## src/rtl/fir_pkg.sv

```systemverilog
// Shared types and elaboration-time helpers for the N-tap time-multiplexed FIR.
package fir_pkg;

    // Controller states: wait for a sample, run the taps, present the result.
    typedef enum logic [1:0] {
        IDLE = 2'd0,
        MAC  = 2'd1,
        OUT  = 2'd2
    } fir_state_e;

    // Accumulator width: a full-precision product plus enough guard bits
    // for NTAPS additions, so the sum can never overflow.
    function automatic int unsigned acc_w(input int unsigned wl,
                                          input int unsigned cwl,
                                          input int unsigned ntaps);
        return wl + cwl + $clog2(ntaps);
    endfunction

    // Width of a tap index / delay-line pointer.
    function automatic int unsigned ptr_w(input int unsigned ntaps);
        return (ntaps > 1) ? $clog2(ntaps) : 1;
    endfunction

    // Width of the tap counter, which must also hold NTAPS itself (drain step).
    function automatic int unsigned cnt_w(input int unsigned ntaps);
        return $clog2(ntaps + 1);
    endfunction

    // Clamp a signed value to the range of a signed owl-bit word.
    function automatic logic signed [63:0] saturate(input logic signed [63:0] v,
                                                    input int unsigned       owl);
        logic signed [63:0] hi;
        logic signed [63:0] lo;
        hi = (64'sd1 <<< (owl - 1)) - 64'sd1;
        lo = -(64'sd1 <<< (owl - 1));
        if (v > hi) begin
            return hi;
        end else if (v < lo) begin
            return lo;
        end
        return v;
    endfunction

endpackage

```

## src/rtl/fir_mac_unit.sv

```systemverilog
// Registered signed multiply-accumulate: the product is registered first,
// then added into the accumulator one cycle later.
module fir_mac_unit #(
    parameter int unsigned AW   = 16,
    parameter int unsigned BW   = 16,
    parameter int unsigned ACCW = 35
) (
    input  logic                   clk_i,
    input  logic                   rst_i,
    input  logic                   clr_i,
    input  logic                   en_i,
    input  logic signed [AW-1:0]   a_i,
    input  logic signed [BW-1:0]   b_i,
    output logic signed [ACCW-1:0] acc_o
);

    logic signed [AW+BW-1:0] prod_q, prod_d;
    logic                    pvld_q, pvld_d;
    logic signed [ACCW-1:0]  acc_q, acc_d;

    // Next-state: product stage tracks en_i, accumulator adds the registered product.
    always_comb begin
        prod_d = a_i * b_i;
        pvld_d = en_i & ~clr_i;
        acc_d  = acc_q;
        if (clr_i) begin
            acc_d = '0;
        end else if (pvld_q) begin
            acc_d = acc_q + ACCW'(prod_q);
        end
    end

    // Pipeline and accumulator registers.
    always_ff @(posedge clk_i or posedge rst_i) begin
        if (rst_i) begin
            prod_q <= '0;
            pvld_q <= 1'b0;
            acc_q  <= '0;
        end else begin
            prod_q <= prod_d;
            pvld_q <= pvld_d;
            acc_q  <= acc_d;
        end
    end

    assign acc_o = acc_q;

endmodule

```

## src/rtl/fir_ntap_mac.sv

```systemverilog
// N-tap direct-form FIR sharing one MAC across all taps, with run-time
// loadable coefficients and valid/ready handshakes on both sides.
// Build option: FIR_SAT_EN selects round-half-up plus saturation on the output;
// without it the output is the truncated, wrapping slice of the shifted accumulator.
module fir_ntap_mac
    import fir_pkg::*;
#(
    parameter int unsigned WL    = 16,
    parameter int unsigned CWL   = 16,
    parameter int unsigned NTAPS = 8,
    parameter int unsigned OWL   = 16,
    parameter int unsigned SHIFT = 15
) (
    input  logic                         CLK,
    input  logic                         RST,
    input  logic                         x_valid,
    output logic                         x_ready,
    input  logic signed [WL-1:0]         x,
    input  logic                         coef_we,
    input  logic [ptr_w(NTAPS)-1:0]      coef_addr,
    input  logic signed [CWL-1:0]        coef_data,
    output logic                         y_valid,
    input  logic                         y_ready,
    output logic signed [OWL-1:0]        y
);

    localparam int unsigned ACCW = acc_w(WL, CWL, NTAPS);
    localparam int unsigned PW   = ptr_w(NTAPS);
    localparam int unsigned KW   = cnt_w(NTAPS);

    fir_state_e             state_q, state_d;
    logic [PW-1:0]          wr_ptr_q, wr_ptr_d;
    logic [KW-1:0]          k_q, k_d;
    logic signed [WL-1:0]   dline_q [NTAPS];
    logic signed [CWL-1:0]  coef_q  [NTAPS];

    logic                   mac_clr, mac_en;
    logic [PW-1:0]          rd_idx, c_idx;
    int unsigned            rd_sum;
    logic signed [ACCW-1:0] acc;

    // Controller: next state, counters and handshake outputs.
    // The MAC unit registers its product, so MAC lingers one extra cycle
    // (k == NTAPS) to let the last product land in the accumulator.
    always_comb begin
        state_d  = state_q;
        k_d      = k_q;
        wr_ptr_d = wr_ptr_q;
        x_ready  = 1'b0;
        y_valid  = 1'b0;
        mac_clr  = 1'b0;
        mac_en   = 1'b0;
        unique case (state_q)
            IDLE: begin
                x_ready = ~RST;
                if (x_valid) begin
                    state_d = MAC;
                    k_d     = '0;
                    mac_clr = 1'b1;
                end
            end
            MAC: begin
                if (k_q == KW'(NTAPS)) begin
                    state_d = OUT;
                end else begin
                    mac_en = 1'b1;
                    k_d    = k_q + 1'b1;
                end
            end
            OUT: begin
                y_valid = 1'b1;
                if (y_ready) begin
                    state_d  = IDLE;
                    wr_ptr_d = (wr_ptr_q == PW'(NTAPS - 1)) ? '0 : wr_ptr_q + 1'b1;
                end
            end
            default: state_d = IDLE;
        endcase
    end

    // Controller registers.
    always_ff @(posedge CLK or posedge RST) begin
        if (RST) begin
            state_q  <= IDLE;
            k_q      <= '0;
            wr_ptr_q <= '0;
        end else begin
            state_q  <= state_d;
            k_q      <= k_d;
            wr_ptr_q <= wr_ptr_d;
        end
    end

    // Tap addressing: x[n-k] sits at (wr_ptr - k) mod NTAPS, h[k] at k.
    always_comb begin
        rd_sum = NTAPS + 32'(wr_ptr_q) - 32'(k_q);
        if (rd_sum >= NTAPS) begin
            rd_sum = rd_sum - NTAPS;
        end
        rd_idx = PW'(rd_sum);
        c_idx  = (32'(k_q) < NTAPS) ? PW'(k_q) : '0;
    end

    // Delay line and coefficient file; both only change while IDLE, and a
    // coefficient write in the same cycle as an accepted sample is seen by it.
    always_ff @(posedge CLK or posedge RST) begin
        if (RST) begin
            for (int unsigned i = 0; i < NTAPS; i++) begin
                dline_q[i] <= '0;
                coef_q[i]  <= '0;
            end
        end else begin
            if ((state_q == IDLE) && coef_we && (32'(coef_addr) < NTAPS)) begin
                coef_q[coef_addr] <= coef_data;
            end
            if ((state_q == IDLE) && x_valid) begin
                dline_q[wr_ptr_q] <= x;
            end
        end
    end

    fir_mac_unit #(
        .AW   (CWL),
        .BW   (WL),
        .ACCW (ACCW)
    ) u_mac (
        .clk_i (CLK),
        .rst_i (RST),
        .clr_i (mac_clr),
        .en_i  (mac_en),
        .a_i   (coef_q[c_idx]),
        .b_i   (dline_q[rd_idx]),
        .acc_o (acc)
    );

`ifdef FIR_SAT_EN
    localparam int unsigned          RSH = (SHIFT > 0) ? SHIFT - 1 : 0;
    localparam logic signed [ACCW:0] RND = (SHIFT > 0) ? ((ACCW+1)'(1) <<< RSH) : '0;

    logic signed [ACCW:0] rnd_sum;
    logic signed [ACCW:0] shifted;
    logic signed [63:0]   wide;

    // Output scaling: round half up, arithmetic shift, clamp to OWL bits.
    always_comb begin
        rnd_sum = {acc[ACCW-1], acc} + RND;
        shifted = rnd_sum >>> SHIFT;
        wide    = {{(63 - ACCW){shifted[ACCW]}}, shifted};
        y       = OWL'(saturate(wide, OWL));
    end
`else
    // Output scaling: arithmetic shift, keep the low OWL bits (wraps on overflow).
    always_comb begin
        y = OWL'(acc >>> SHIFT);
    end
`endif

endmodule

```

## config.mk

```make
export PLATFORM = ihp-sg13g2
export DESIGN_NAME = fir_ntap_mac
export DESIGN_NICKNAME = d
export VERILOG_FILES = /design/src/rtl/fir_pkg.sv /design/src/rtl/fir_mac_unit.sv /design/src/rtl/fir_ntap_mac.sv
export SDC_FILE = /design/constraint.sdc
export NUM_CORES = 1
export LEC_CHECK = 0
export ABC_AREA = 1
export BUFFER_PORTS_ARGS = -buffer_cell sg13g2_buf_2
export CORE_ASPECT_RATIO = 1.75
export CORE_UTILIZATION = 45
export CTS_BUF_LIST = sg13g2_buf_4 sg13g2_buf_8
export CTS_CLUSTER_DIAMETER = 60
export DETAILED_ROUTE_END_ITERATION = 7
export GPL_TIMING_DRIVEN = 0
export HOLD_SLACK_MARGIN = 0.1
export SLEW_MARGIN = 20
export SYNTH_ARGS = -nofsm -noshare
export SYNTH_HDL_FRONTEND = slang
export SYNTH_SLANG_ARGS = --single-unit
```

## constraint.sdc

```tcl
create_clock -name CLK -period 18.9 [get_ports CLK]
set_input_delay 1.89 -clock CLK [delete_from_list [all_inputs] [get_ports CLK]]
set_output_delay 1.89 -clock CLK [all_outputs]
set_load 0.05 [all_outputs]
```

==> implementation parameters, run 1 <==
Parameter                              Value

Run status
  Result of the run ... finished clean

Logic synthesis
  Most instantiated flip-flop cell in the synthesis netlist ... sg13g2_dfrbpq_1
  Syn nets ... between 3,000 and 4,000
  Yosys warns ... 1
  Number of different library cells in the post-synthesis netlist ... 34
  Biggest area contributors in the synthesized netlist ... sg13g2_dfrbpq_1 32%, sg13g2_nand2_1 11%, sg13g2_xnor2_1 8.0%, sg13g2_o21ai_1 6.8%, sg13g2_xor2_1 6.7%
  Synthesized area per cell ... between 10 and 15 µm²
  Sequential-to-total area share from yosys stat ... 0.323
  Cell area after synthesis ... around 50,000 µm²
  Synthesized instance count ... about 3,900
  Cell taking the most area after synthesis ... sg13g2_dfrbpq_1
  #FFs+latches synth ... ~330
  Most frequent cells after synthesis ... 743 x sg13g2_nand2_1, 375 x sg13g2_o21ai_1, 351 x sg13g2_nor2_1
  Most repeated cell in the gate-level netlist after synthesis ... sg13g2_nand2_1
  Area share of the leading cell type in the synthesized netlist ... 0.323

Clock tree
  Worst-Skew Late Latency ... between 300 and 400 ps
  Number of hold buffers added after cts ... 0
  Maximum root-to-sink buffer count ... 3
  Clk sink count ... 328
  Clock tree from TritonCTS ... built
  Post-CTS setup repair buffer count ... 0
  Clk pin slew, worst setup/hold paths ... 40 ps
  Clock root buffer ... sg13g2_buf_8
  Cells resized by post-CTS repair ... 0
  Deepest level of the CTS H-tree ... 3
  Number of buffers created by CTS ... 53

Setup path
  Worst r2r dst ... u_mac.prod_q[30]
  Crit-path most repeated cell ... sg13g2_buf_1
  Worst setup path endpoint ... u_mac.prod_q[30]
  Reg-to-reg critical path startpoint ... k_q[2]
  Critical Path Source Type ... flop
  Count of cells along the worst register-to-register path ... 50
  Crit Path Max Fanout ... 8
  Endpoint class of the critical path ... flop
  Critical-path top delay cell ... sg13g2_buf_1
  Max incr delay on CP ... 250 ps
  Startpoint of the worst setup timing path ... k_q[2]
  Critical Setup Path Class ... reg -> reg
  WP data arrival ... slightly above 7000 ps
  Reg-to-reg slack, setup ... 12,040 ps
  Required time at the endpoint of the critical path ... between 15,000 and 20,000 ps

Placed design
  Port Buffer Count ... between 50 and 60
  Final Wtd Congestion ... around 0.47
  Detail Placement HPWL ... just under 90 mm

Die
  Well tap count ... 0
  Die extent in y ... ~470 µm
  Core Area ... about 110,000 µm²
  Horizontal die dimension ... around 290 µm
  Overall die area ... approximately 140,000 µm²
  Effective utilization at floorplan ... 0.452
  FP Rows ... roughly 120
  Total I/O pin count ... 58

Routing
  Detailed-route DRC error count ... 0
  Detailed-route vias per instance ... slightly above 6
  Detailed Routing Iterations Pass 1 ... 5
  Final Routed Wirelength ... 109 mm
  Count of routing violations after the opening detailed-route iteration ... roughly 1,600
  Antenna-violating nets left ... 0
  Post-detailed-route wirelength per cell ... approximately 26 µm
  Via count of the routed design ... about 25,000

Global route
  Antenna violations before repair ... 0
  Maximum number of pins on one net before global-route repair ... 9
  GRT Resource Usage Total ... 0.104
  Remaining Overflow, GRT ... 0
  Wire length of the first global-routing pass ... between 150 and 200 mm
  Number of global-route vias before repair ... around 24,000

Timing
  Number of max-fanout violations in the final report ... 0
  Top achievable clock speed ... 146 MHz
  Fraction of the cycle the final worst path needs ... 0.363
  Post-route setup TNS ... 0 ps
  Worst-case headroom to the max-slew limit ... 0.821
  Worst Max-Slew Pin Slew ... roughly 450 ps
  Unrepaired setup endpoints after global routing ... false
  Clock Skews ... 20.6 ps
  Clock period minus worst slack ... a little under 7000 ps
  Final-report max-slew violation count ... 0
  Final Hold Viols ... 0
  Finish-stage setup viols ... 0

Hold path
  Startpoint of the most critical hold path ... dline_q[123]
  Class of the tightest hold or removal check ... reg -> reg

Final layout
  Share of final-layout standard cells stronger than drive strength 1 ... 0.0818
  Antenna Cells ... 0
  Area growth from synthesis to layout ... 6.77%
  Net count reported at finish ... 4,238
  Filler cell count ... a little under 7,000
  Fin util ... 0.483

Flow run
  Max capacitance violation total ... 0
-- placed cells by master, fill, tap and decap left out, types with 4 or more instances in the layout --
cell type        netlist  layout
sg13g2_a21o_1         69      69
sg13g2_nor3_1         24      24
sg13g2_nand3_1       269     269
sg13g2_buf_2          30      86
sg13g2_nor2_2         20      20
sg13g2_inv_1         271     272
sg13g2_xnor2_1       275     275
sg13g2_buf_16         13      13
sg13g2_xor2_1        230     230
sg13g2_a22oi_1         8       8
sg13g2_and2_1         73      73
sg13g2_nand3b_1        9       9
sg13g2_a21oi_2         7       7
sg13g2_nor2_1        351     351
sg13g2_o21ai_1       375     375
sg13g2_buf_1          98     297
sg13g2_or2_1           5       5
sg13g2_a21oi_1       189     189
sg13g2_nand2b_1      228     228
sg13g2_nand4_1         5       5
sg13g2_inv_8           2       4
sg13g2_mux2_1         15      15
sg13g2_nand2b_2        6       6
sg13g2_nor2b_1        96      96
sg13g2_buf_4          27      27
sg13g2_nand2_2        56      56
sg13g2_nand2_1       743     743
sg13g2_inv_2          14      15
sg13g2_buf_8          34      91
sg13g2_dfrbpq_1      328     328
sg13g2_inv_4          14      16
-- cell type report --
cell class | count | area [µm²] | share of cell area
inverter | 301 | 1770 | 0.0332
multi-input combinational | 3056 | 29200 | 0.549
sequential | 328 | 16100 | 0.302
clock inverter | 6 | 70.8 | 0.00133
buffer | 203 | 2780 | 0.0523
clock buffer | 57 | 1340 | 0.0253
timing repair buffer | 255 | 1950 | 0.0367
-- how the worst min path moves through the flow --
stage                     slack, ps           end  depth (start not counted)
after floorplan                 270  dline_q[111]                          2
after global placement          270   dline_q[44]                          2
after detailed placement        280   coef_q[108]                          2
after CTS                       290   dline_q[27]                          2
after global routing            300    dline_q[1]                          2
final                           290  dline_q[123]                          2
-- logic make-up (layout without fill, tap and decap cells) --
group,count (synthesis),count (layout),synth area share
flip-flops,328,328,0.323
AO/OA/AOI/OAI,648,648,0.124
buffers and inverters,504,822,0.0914
XOR/XNOR,505,505,0.147
AND/OR/NAND/NOR,1888,1888,0.309
multiplexers,15,15,0.00547
-- state kept, by name, indices dropped and copies added (netlist names) --
name,cells
u_mac.acc_o,31
dline_q,128
u_mac.pvld_q,1
wr_ptr_q,3
state_q,2
coef_q,128
u_mac.prod_q,31
k_q,4
-- critical path: cells and delay by family, from the launching register on --
kind / cells / cell delay, ps
DFF: 1 / 220
buffers and inverters: 25 / 3680
AOI/OAI and AO/OA: 4 / 400
and+or+nand+nor: 14 / 1310
xor gates and xnor gates: 7 / 1090
-- metrics by stage --
| stage | cells | instance area, µm² | worst slack [ps] | hold slack [ps] |
|---|---|---|---|---|
| 6_report | 4206 | 53100 | 12040 | 286 |
| 5_1_grt | 4206 | 53100 | 11380 | 297 |
| 4_1_cts | 4206 | 53100 | 11940 | 289 |
| 3_5_place_dp | 4143 | 51700 | 11970 | 278 |
| 3_3_place_gp | 3944 | 50300 | 8780 | 274 |
| 2_1_floorplan | 3888 | 49800 | 11280 | 266 |
-- layer usage --
metal   track usage  wire, µm  vias to the layer above
Metal5            0        35                        -
Metal4      0.00449      7960                        6
Metal3        0.131     38200                      827
Metal2        0.296     63200                    11300
Metal1            -         -                    13200
Power of run 1 is left out: the tool's default activity adds up to more than one toggle a clock period on the data nets, which glitch-free logic cannot reach.
==> run 2: changes to the inputs <==
ABC_AREA = 0   (was 1)
clock period = 5.7 ns   (was 18.9 ns; I/O delays follow)
==> run 2 against run 1 <==
Cell count up 3.1%. Register-to-register slack worse by 12000 ps. Count of clock-buffer cells in the layout unchanged. Cell area up 15%. Via count up 12%. Critical path type unchanged. The run now ends with setup timing unresolved. Worst setup slack worse by 12000 ps.
==> implementation parameters, run 2 <==
Parameter                              Value

Logic synthesis
  Cell area after synthesis ... about 54,000 µm²
  Area share of the leading cell type in the synthesized netlist ... 0.295
  Synthesized area per cell ... about 14 µm²
  Sequential-to-total area share from yosys stat ... 0.295
  Most instantiated flip-flop cell in the synthesis netlist ... sg13g2_dfrbpq_1
  Number of different library cells in the post-synthesis netlist ... 44
  Syn nets ... approximately 3,900
  Biggest area contributors in the synthesized netlist ... sg13g2_dfrbpq_1 30%, sg13g2_xnor2_1 11%, sg13g2_mux2_1 10%, sg13g2_nand2_1 5.6%, sg13g2_o21ai_1 5.0%
  Yosys warns ... 1
  Cell taking the most area after synthesis ... sg13g2_dfrbpq_1
  Most repeated cell in the gate-level netlist after synthesis ... sg13g2_nand2_1
  Most frequent cells after synthesis ... 421 x sg13g2_nand2_1, 395 x sg13g2_xnor2_1, 328 x sg13g2_dfrbpq_1
  #FFs+latches synth ... 328
  Synthesized instance count ... roughly 3,800

Setup path
  Count of cells along the worst register-to-register path ... between 40 and 50
  Critical Setup Path Class ... reg -> reg
  Kind of cell with the highest combined delay on the critical path ... compound AO/OA/AOI/OAI gates
  Critical-path top delay cell ... sg13g2_dfrbpq_2
  Reg-to-reg slack, setup ... -60 ps
  Number of buffer and inverter stages on the critical path ... 16
  Endpoint class of the critical path ... flop
  Reg-to-reg critical path startpoint ... k_q[1]
  Startpoint of the worst setup timing path ... k_q[1]
  Logic depth of the worst path, buffers included ... 45
  Max incr delay on CP ... 220 ps
  Worst r2r dst ... u_mac.prod_q[30]
  Crit Path Max Fanout ... 8
  Worst setup path endpoint ... u_mac.prod_q[30]
  Required time at the endpoint of the critical path ... approximately 5900 ps
  WP data arrival ... about 6000 ps
  Critical Path Source Type ... flop

Routing
  Detailed-route DRC error count ... 0
  Post-detailed-route wirelength per cell ... 30.1 µm
  Final Routed Wirelength ... roughly 130 mm
  Antenna-violating nets left ... 0
  Detailed-route vias per instance ... between 6 and 7
  Count of routing violations after the opening detailed-route iteration ... between 2,000 and 2,500
  Detailed Routing Iterations Pass 1 ... 7
  Via count of the routed design ... about 28,000

Global route
  Global Route Metal2 Usage ... 0.311
  GRT Resource Usage Total ... 0.112
  Number of global-route vias before repair ... 26,200
  Maximum number of pins on one net before global-route repair ... 9
  Wire length of the first global-routing pass ... ~190 mm
  Antenna violations before repair ... 0
  Global routing Metal4 resource utilization ... 0.0322
  GR peak layer ... Metal2
  Global-route Metal3 utilization ... 0.127
  Remaining Overflow, GRT ... 0

Timing
  Number of max-fanout violations in the final report ... 0
  Clock Skews ... around 16 ps
  Worst Max-Slew Pin Slew ... 408 ps
  Unrepaired setup endpoints after global routing ... true
  Final Hold Viols ... 0
  Finish-stage setup viols ... 1
  Top achievable clock speed ... about 170 MHz
  Clock period minus worst slack ... just under 6000 ps
  Hold slack ... a little over 300 ps
  Final-report max-slew violation count ... 0
  Worst-case headroom to the max-slew limit ... 0.837
  Fraction of the cycle the final worst path needs ... 1.01
  Final setup margin ... -64.0 ps

Clock tree
  Number of hold buffers added after cts ... 0
  Clk sink count ... about 330
  Maximum root-to-sink buffer count ... 3
  Number of buffers created by CTS ... 52
  Clk pin slew, worst setup/hold paths ... approximately 30 ps
  Clock tree from TritonCTS ... built
  Clock root buffer ... sg13g2_buf_8
  Worst-Skew Late Latency ... 330 ps
  Deepest level of the CTS H-tree ... 3

Die
  Effective utilization at floorplan ... 0.453
  Total I/O pin count ... between 50 and 60
  FP Rows ... approximately 120
  Die extent in y ... between 400 and 500 µm
  Horizontal die dimension ... slightly below 300 µm
  Overall die area ... approximately 150,000 µm²
  Core Area ... approximately 120,000 µm²
  Well tap count ... 0

Final layout
  Filler cell count ... 7,032
  Area growth from synthesis to layout ... 12.3%
  Fin util ... 0.509
  Most frequent cells in the layout ... 601 x sg13g2_buf_1, 409 x sg13g2_nand2_1, 395 x sg13g2_xnor2_1, 325 x sg13g2_dfrbpq_1, 310 x sg13g2_mux2_1
  Most frequent standard cell in the layout excluding fill and tap cells ... sg13g2_buf_1
  Antenna Cells ... 0
  Net count reported at finish ... 4,367
  Share of final-layout standard cells stronger than drive strength 1 ... 0.106
  Registers with the most flip-flops ... coef_q (128), dline_q (128)
  Final Cell Area ... approximately 61,000 µm²

Flow run
  Max capacitance violation total ... 0

Hold path
  Class of the tightest hold or removal check ... reg -> reg
  Hold path cells ... 2

Run status
  Result of the run ... finished, violations left
  Violations in the final reports ... setup timing

Placed design
  Port Buffer Count ... 22
  Post-detailed-placement cell area ... around 56,000 µm²
  Final Wtd Congestion ... 0.495
  Detail Placement HPWL ... around 110 mm
==> run 2: changes by cell type in the layout (fill, tap and decap cells not counted), moves of 50 or more <==
cell	before	now
sg13g2_a221oi_1	0	54
sg13g2_a22oi_1	8	61
sg13g2_buf_1	297	601
sg13g2_inv_1	272	92
sg13g2_mux2_1	15	310
sg13g2_nand2_1	743	409
sg13g2_nand2b_1	228	88
sg13g2_nand3_1	269	105
sg13g2_nor2_1	351	301
sg13g2_o21ai_1	375	301
sg13g2_or2_1	5	62
sg13g2_xnor2_1	275	395
sg13g2_xor2_1	230	166
==> run 2: routing by layer <==
layer,vias up,share of wire,wire length (µm)
Metal1,14100,-,-
Metal2,13000,0.55,71700
Metal3,1296,0.32,41500
Metal4,23,0.13,17200
Metal5,-,0.00050,65
==> run 2: worst min-delay path by stage <==
stage | endpoint | slack (ps) | startpoint
after global placement | dline_q[20] | 290 | dline_q[20]
after CTS | dline_q[24] | 310 | dline_q[24]
after floorplan | dline_q[20] | 280 | dline_q[20]
final | dline_q[20] | 310 | dline_q[20]
after global routing | dline_q[24] | 320 | dline_q[24]
after detailed placement | dline_q[20] | 300 | dline_q[20]
==> run 2: final cells by class <==
type,instances,area [µm²],area share
Inverter,93,512,0.00837
Clock inverter,6,47.2,0.000772
Clock buffer,57,1340,0.0220
Sequential cell,328,16100,0.263
Timing Repair Buffer,470,4670,0.0764
Buffer,425,4540,0.0742
Multi-Input combinational cell,2957,33900,0.555
==> run 2: cell families (layout without fill, tap and decap cells) <==
| group | Yosys count | after routing | synth area share |
|---|---|---|---|
| AND/OR/NAND/NOR | 1315 | 1315 | 0.204 |
| multiplexers | 342 | 342 | 0.124 |
| flip-flops | 328 | 328 | 0.295 |
| AO/OA/AOI/OAI | 739 | 739 | 0.139 |
| XOR/XNOR | 561 | 561 | 0.150 |
| buffers and inverters | 543 | 1051 | 0.0883 |
==> run 2: what timing repair did <==
| action | in CTS | in global routing |
|---|---|---|
| setup endpoints to repair | 18 | 10 |
| hold endpoints to repair | 0 | 0 |
| pin swaps | 126 | 134 |
| gates resized for setup | 259 | 92 |
| setup buffers | 166 | 114 |
==> run 2: metrics by stage <==
step | TNS (ps) | setup WS (ps) | instances
final | -64.0 | -64.0 | 4336
after global routing | -1300 | -374 | 4336
after CTS | 0 | 1.69 | 4255
after detailed placement | -19380 | -1990 | 4041
after global placement | -156 | -146 | 3850
after floorplan | 0 | 825 | 3828
==> run 2: tightest hold or removal path, delay by kind of cell, from the launching register on <==
kind	cells	cell delay [ps]
DFF	1	170
AOI/OAI and AO/OA	1	60
buffers and inverters	1	40
Power of run 2 is left out for the same reason.
